==> src/rtl/simple_fifo_reader_if.sv <==
// FIFO read port and downstream valid/ready stream used by simple_fifo_reader.
// master = the reader; slave = the FIFO plus stream consumer side.
interface simple_fifo_reader_if #(
    parameter int WIDTH = 32
);
    logic             fifo_re;
    logic [WIDTH-1:0] fifo_dout;
    logic             fifo_empty;
    logic             m_valid;
    logic [WIDTH-1:0] m_data;
    logic             m_ready;

    modport master (
        output fifo_re,
        input  fifo_dout,
        input  fifo_empty,
        output m_valid,
        output m_data,
        input  m_ready
    );

    modport slave (
        input  fifo_re,
        output fifo_dout,
        output fifo_empty,
        input  m_valid,
        input  m_data,
        output m_ready
    );
endinterface

==> src/rtl/simple_fifo_reader.sv <==
// Burst drain engine: reads burst_len words from a registered-read FIFO and
// streams them out through a 2-entry buffer that hides the read latency.
module simple_fifo_reader #(
    parameter int WIDTH = 32,
    parameter int LEN_W = 16
) (
    input  logic             clk,
    input  logic             reset,
    input  logic             start,
    input  logic [LEN_W-1:0] burst_len,
    output logic             busy,
    output logic             done,
    simple_fifo_reader_if.master bus
);

    // state | meaning
    // IDLE  | waiting for start
    // RUN   | issuing reads / streaming words
    // FIN   | one-cycle done pulse; also accepts a new start
    typedef enum logic [1:0] {IDLE, RUN, FIN} state_t;

    state_t           state, state_nxt;
    logic [LEN_W-1:0] remaining, pending;
    logic             infl;
    logic [1:0]       occ;
    logic [WIDTH-1:0] buf_head, buf_tail;
    logic             rd, acc, accept_cmd;
    logic [2:0]       level;

    always_comb begin
        state_nxt  = state;
        acc        = (occ != 2'd0) && bus.m_ready;
        // acc implies occ >= 1, so this never underflows
        level      = {1'b0, occ} + {2'b00, infl} - {2'b00, acc};
        rd         = (state == RUN) && (remaining != '0) && !bus.fifo_empty && (level < 3'd2);
        accept_cmd = start && (state != RUN);
        busy       = (state == RUN);
        done       = (state == FIN);
        case (state)
            IDLE, FIN: begin
                if (accept_cmd) begin
                    state_nxt = (burst_len == '0) ? FIN : RUN;
                end else begin
                    state_nxt = IDLE;
                end
            end
            RUN: begin
                if (acc && (pending == LEN_W'(1))) begin
                    state_nxt = FIN;
                end
            end
            default: state_nxt = IDLE;
        endcase
    end

    assign bus.fifo_re = rd;
    assign bus.m_valid = (occ != 2'd0);
    assign bus.m_data  = buf_head;

    always_ff @(posedge clk or negedge reset) begin
        if (!reset) begin
            state     <= IDLE;
            remaining <= '0;
            pending   <= '0;
            infl      <= 1'b0;
        end else begin
            state <= state_nxt;
            infl  <= rd;
            if (accept_cmd) begin
                remaining <= burst_len;
                pending   <= burst_len;
            end else begin
                if (rd) begin
                    remaining <= remaining - LEN_W'(1);
                end
                if (acc) begin
                    pending <= pending - LEN_W'(1);
                end
            end
        end
    end

    // Read data lands one cycle after fifo_re; infl marks that cycle.
    always_ff @(posedge clk or negedge reset) begin
        if (!reset) begin
            occ      <= 2'd0;
            buf_head <= '0;
            buf_tail <= '0;
        end else begin
            case ({infl, acc})
                2'b10: begin
                    if (occ == 2'd0) begin
                        buf_head <= bus.fifo_dout;
                    end else begin
                        buf_tail <= bus.fifo_dout;
                    end
                    occ <= occ + 2'd1;
                end
                2'b01: begin
                    buf_head <= buf_tail;
                    occ      <= occ - 2'd1;
                end
                2'b11: begin
                    if (occ == 2'd1) begin
                        buf_head <= bus.fifo_dout;
                    end else begin
                        buf_head <= buf_tail;
                        buf_tail <= bus.fifo_dout;
                    end
                end
                default: begin
                end
            endcase
        end
    end

endmodule

==> src/flat_wrapper.sv <==
// flat-port wrapper written by rule: the top's interface ports become plain ports
module simple_fifo_reader_flat 
#(
    parameter int WIDTH = 32,
    parameter int LEN_W = 16
)
  (clk, reset, start, burst_len, busy, done, bus_fifo_re, bus_fifo_dout, bus_fifo_empty, bus_m_valid, bus_m_data, bus_m_ready);
  simple_fifo_reader_if #(.WIDTH(WIDTH)) bus_i ();
  input  logic clk;
  input  logic reset;
  input  logic start;
  input  logic [LEN_W-1:0] burst_len;
  output logic busy;
  output logic done;
  output wire logic [$bits(bus_i.fifo_re)-1:0] bus_fifo_re;
  input wire logic [$bits(bus_i.fifo_dout)-1:0] bus_fifo_dout;
  input wire logic [$bits(bus_i.fifo_empty)-1:0] bus_fifo_empty;
  output wire logic [$bits(bus_i.m_valid)-1:0] bus_m_valid;
  output wire logic [$bits(bus_i.m_data)-1:0] bus_m_data;
  input wire logic [$bits(bus_i.m_ready)-1:0] bus_m_ready;
  assign bus_fifo_re = bus_i.fifo_re;
  assign bus_i.fifo_dout = bus_fifo_dout;
  assign bus_i.fifo_empty = bus_fifo_empty;
  assign bus_m_valid = bus_i.m_valid;
  assign bus_m_data = bus_i.m_data;
  assign bus_i.m_ready = bus_m_ready;
  simple_fifo_reader #(.WIDTH(WIDTH), .LEN_W(LEN_W)) u_core (.clk(clk), .reset(reset), .start(start), .burst_len(burst_len), .busy(busy), .done(done), .bus(bus_i));
endmodule
==> config.mk <==
export PLATFORM = ihp-sg13g2
export DESIGN_NAME = simple_fifo_reader_flat
export DESIGN_NICKNAME = d
export VERILOG_FILES = /design/src/rtl/simple_fifo_reader_if.sv /design/src/rtl/simple_fifo_reader.sv /design/src/flat_wrapper.sv
export SDC_FILE = /design/constraint.sdc
export NUM_CORES = 1
export LEC_CHECK = 0
export BUFFER_PORTS_ARGS = -buffer_cell sg13g2_buf_2
export CAP_MARGIN = 20
export CORE_MARGIN = 20
export CORE_UTILIZATION = 51
export CTS_BUF_LIST = sg13g2_buf_4 sg13g2_buf_8 sg13g2_buf_16
export CTS_CLUSTER_SIZE = 5
export DETAILED_ROUTE_END_ITERATION = 7
export MAX_ROUTING_LAYER = Metal4
export PLACE_DENSITY = 0.78
export SETUP_SLACK_MARGIN = 0.05
export SLEW_MARGIN = 20
export SYNTH_ARGS = -nofsm -noshare
export SYNTH_HDL_FRONTEND = slang
export SYNTH_SLANG_ARGS = --single-unit
==> constraint.sdc <==
create_clock -name clk -period 1.1 [get_ports clk]
set_input_delay 0.165 -clock clk [delete_from_list [all_inputs] [get_ports clk]]
set_output_delay 0.165 -clock clk [all_outputs]
set_load 0.01 [all_outputs]
==> out/qor.yml <==
setup_path:
  required_ns: 0.94
  path_class: "register to output pin"
  startpoint: "u_core.remaining[13]"
  critPathSlowestCell: "dfrbpq_1"
  rr_startpoint: "u_core.remaining[13]"
  worstPathCellList: "or3_1, or3_1, or2_1, nand2_2, inv_8, buf_8, buf_8"
  critPathCapture: "bus_fifo_re"
  crit_path_max_fanout: 2
  r2r_cells: 11
  arrival_ns: 1.35
  startpoint_type: "register"
  worst-r2r-setup-slack_ns: -0.39
  end_kind: "output pin"
  cpPeakStageDelay_ns: 0.18
  rr_endpoint: "u_core.remaining[2]"
clock_network:
  cts_tree: "done"
  clock-sinks: 101
  cts_max_level: 4
  clk_path_buf_depth: 2
  clk_pin_slew_ns: 0.04
  clkLatencyLatePin_ns: 0.46
  cts-root-buf: "buf_4"
  cts_buffers: 17
sta:
  whs_ns: 0.0808
  setup_viol: 102
  worstMarginPinSlew_ns: 0.328
  fmax_mhz: 661
  finalCriticalPeriod_ns: 1.51
  relSlewSlack_pct: 86.9
  setup_tns_ns: -11.19
  final_hold_viol_count: 0
  drv_fanout: 1
  fin_ws_ns: -0.413
  fin_skew_ns: 0.00672
  rsz0062_at_grt: "true"
  slew_violations: 0
  period_share_pct: 138
detailed_routing:
  wl_per_cell_um: 34.3
  drc: 0
  drt_iter0_drc: 482
  vias: 5392
  via_per_inst: 6.60
  firstDrtPassIters: 5
  drtAntennaViolNets: 0
  drt-total-wl_mm: 28.0
logic_synthesis:
  netlist_area_um2: 8740
  yosys_warnings: 1
  synth_top_area_cell: "dfrbpq_1"
  synth_top_area_share_pct: 56.6
  syn_nets: 539
  synth.distinct_cells: 31
  synth_area_leaders: "dfrbpq_1 57%, a21oi_1 7.3%, mux2_1 6.9%"
  seq_area_frac_synth_pct: 56.6
  netlist_instances: 486
  ys.flop_type: "dfrbpq_1"
  syn_area_per_cell_um2: 18.0
  synth_seq_cells: 101
cells_and_area:
  final_util_pct: 87.6
  syn_to_final_growth_pct: 63.2
  n_antenna_cell: 0
  finalNetCount: 857
  layout-drive-gt1-share_pct: 38.3
  filler_cell_count: 383
die:
  die_w_um: 171
  tapCellCount: 0
  die_h_um: 171
  initial_core_util_pct: 53.7
  design.portCount: 89
  core-area_um2: 16300
  num_rows: 33
  fp.dieArea_um2: 29200
grt:
  grt_pass1_vias: 4849
  grt_pass1_wl_mm: 34.1
  track_usage_pct: 14.2
  grt_overflow: 0
  grt_max_degree: 17
  antenna_found_initial: 0
placement:
  hpwl_mm: 13.9
  io_buffers: 88
  routabilityCongestion: 0.628
pwr:
  power_density_nw_per_um2: 1380
  peakVddDrop_mv: 26.3
  p_leak_nw: 319
outcome:
  status: "finished, violations left"
  violations: "fanout limit, setup timing"
run:
  drv_cap: 0
worst_hold_path:
  hold_class: "input port to asynchronous set/reset pin"
==> repair_timing <==
item	4_1_cts	5_1_grt
setup buffers	43	35
hold endpoints to repair	97	0
hold buffers	50	0
pin swaps	32	53
resized for setup	67	162
setup endpoints to repair	79	101
==> how the worst min path moves through the flow <==
stage,to,slack (ns)
after floorplan,u_core.buf_tail[0],0.26
after global placement,u_core.bus.m_data[10],0.29
after detailed placement,u_core.bus.m_data[16],0.29
after CTS,u_core.remaining[10],0.07
after global routing,u_core.pending[9],0.09
final,u_core.remaining[10],0.08
==> power breakdown <==
part	total, mW	internal, mW	switching, mW
logic	7.89	4.39	3.50
registers	8.28	7.39	0.887
clock network	3.48	2.26	1.22
==> worst max-delay path: cells and delay by family, from the launching register on <==
kind	cells	cell delay (ns)
and+or+nand+nor	4	0.54
buffers and inverters	3	0.17
DFF	1	0.18
==> area by class of cell <==
class	count	area (um2)	share of cell area, %
clock buffers	17	740	5.19
clock inverters	15	81.6	0.572
inverters	12	105	0.738
multi-input cells	343	3970	27.9
flip-flops and latches	101	4960	34.8
repair buffers	329	4410	30.9
==> flip-flops by register name, summed over array words and instances, names as in the netlist <==
name	flops
u_core.remaining	16
u_core.infl	1
u_core.pending	16
u_core.state	2
u_core.buf_tail	32
u_core.occ	2
u_core.bus.m_data	32
==> synth_stat cells, types with 5 or more instances <==
master,n
a21oi_1,70
nor4_1,8
and2_1,32
nand2_1,28
buf_1,25
a21o_1,9
mux2_1,33
dfrbpq_1,101
nor2_1,49
or2_1,6
inv_1,11
o21ai_1,42
xnor2_1,9
nand2b_1,5
nand3_1,12
nor2b_1,6
xor2_1,7
nor3_1,8
==> logic make-up after synthesis <==
group / count (synthesis) / synth area share [%]
AND/OR/NAND/NOR: 169 / 16.7
XOR/XNOR: 16 / 2.66
buffers and inverters: 42 / 3.72
multiplexers: 33 / 6.85
AO/OA/AOI/OAI: 125 / 13.5
flip-flops: 101 / 56.6
==> per-layer routing <==
layer	global-route usage [%]	vias up	wire length, um
Metal1	-	2412	-
Metal2	28.6	2623	15100
Metal3	13.7	357	10100
Metal4	0.599	0	2860
Metal5	-	-	0
==> cell usage in the layout (no fill, tap or decap), types with 2 or more instances in the layout <==
master           n
or2_1            6
a21oi_1         15
buf_8           34
nand4_1          3
nor4_1           4
and2_2           2
inv_1           23
xor2_1           7
a22oi_1          3
nand3_1         12
xnor2_1          9
o21ai_1         42
nand2_1         19
inv_8            3
nor2_2          28
and3_2           2
nor2b_1          4
mux2_1          33
dfrbpq_2         5
nand2_2         10
nor2_1          21
nor2b_2          2
dlygate4sd3_1   50
buf_1          101
buf_4            5
nand3b_1         3
nor3_2           3
nor3_1           6
dfrbpq_1        96
or3_1            3
buf_2          120
nor4_2           4
and2_1          30
a21oi_2         56
nand2b_1         4
buf_16          36
a21o_1           9
==> through the flow <==
stage / setup slack (ns) / power [mW] / std cells / area (um2)
floorplan: -0.0765 / 10.5 / 486 / 8810
global placement: -0.106 / 12.3 / 674 / 10500
detailed placement: -0.162 / 12.5 / 674 / 10500
CTS: -0.412 / 16.7 / 792 / 12800
global route: -0.480 / 20.3 / 817 / 14300
finish: -0.413 / 19.7 / 817 / 14300
(Power assumes the default switching activity.)
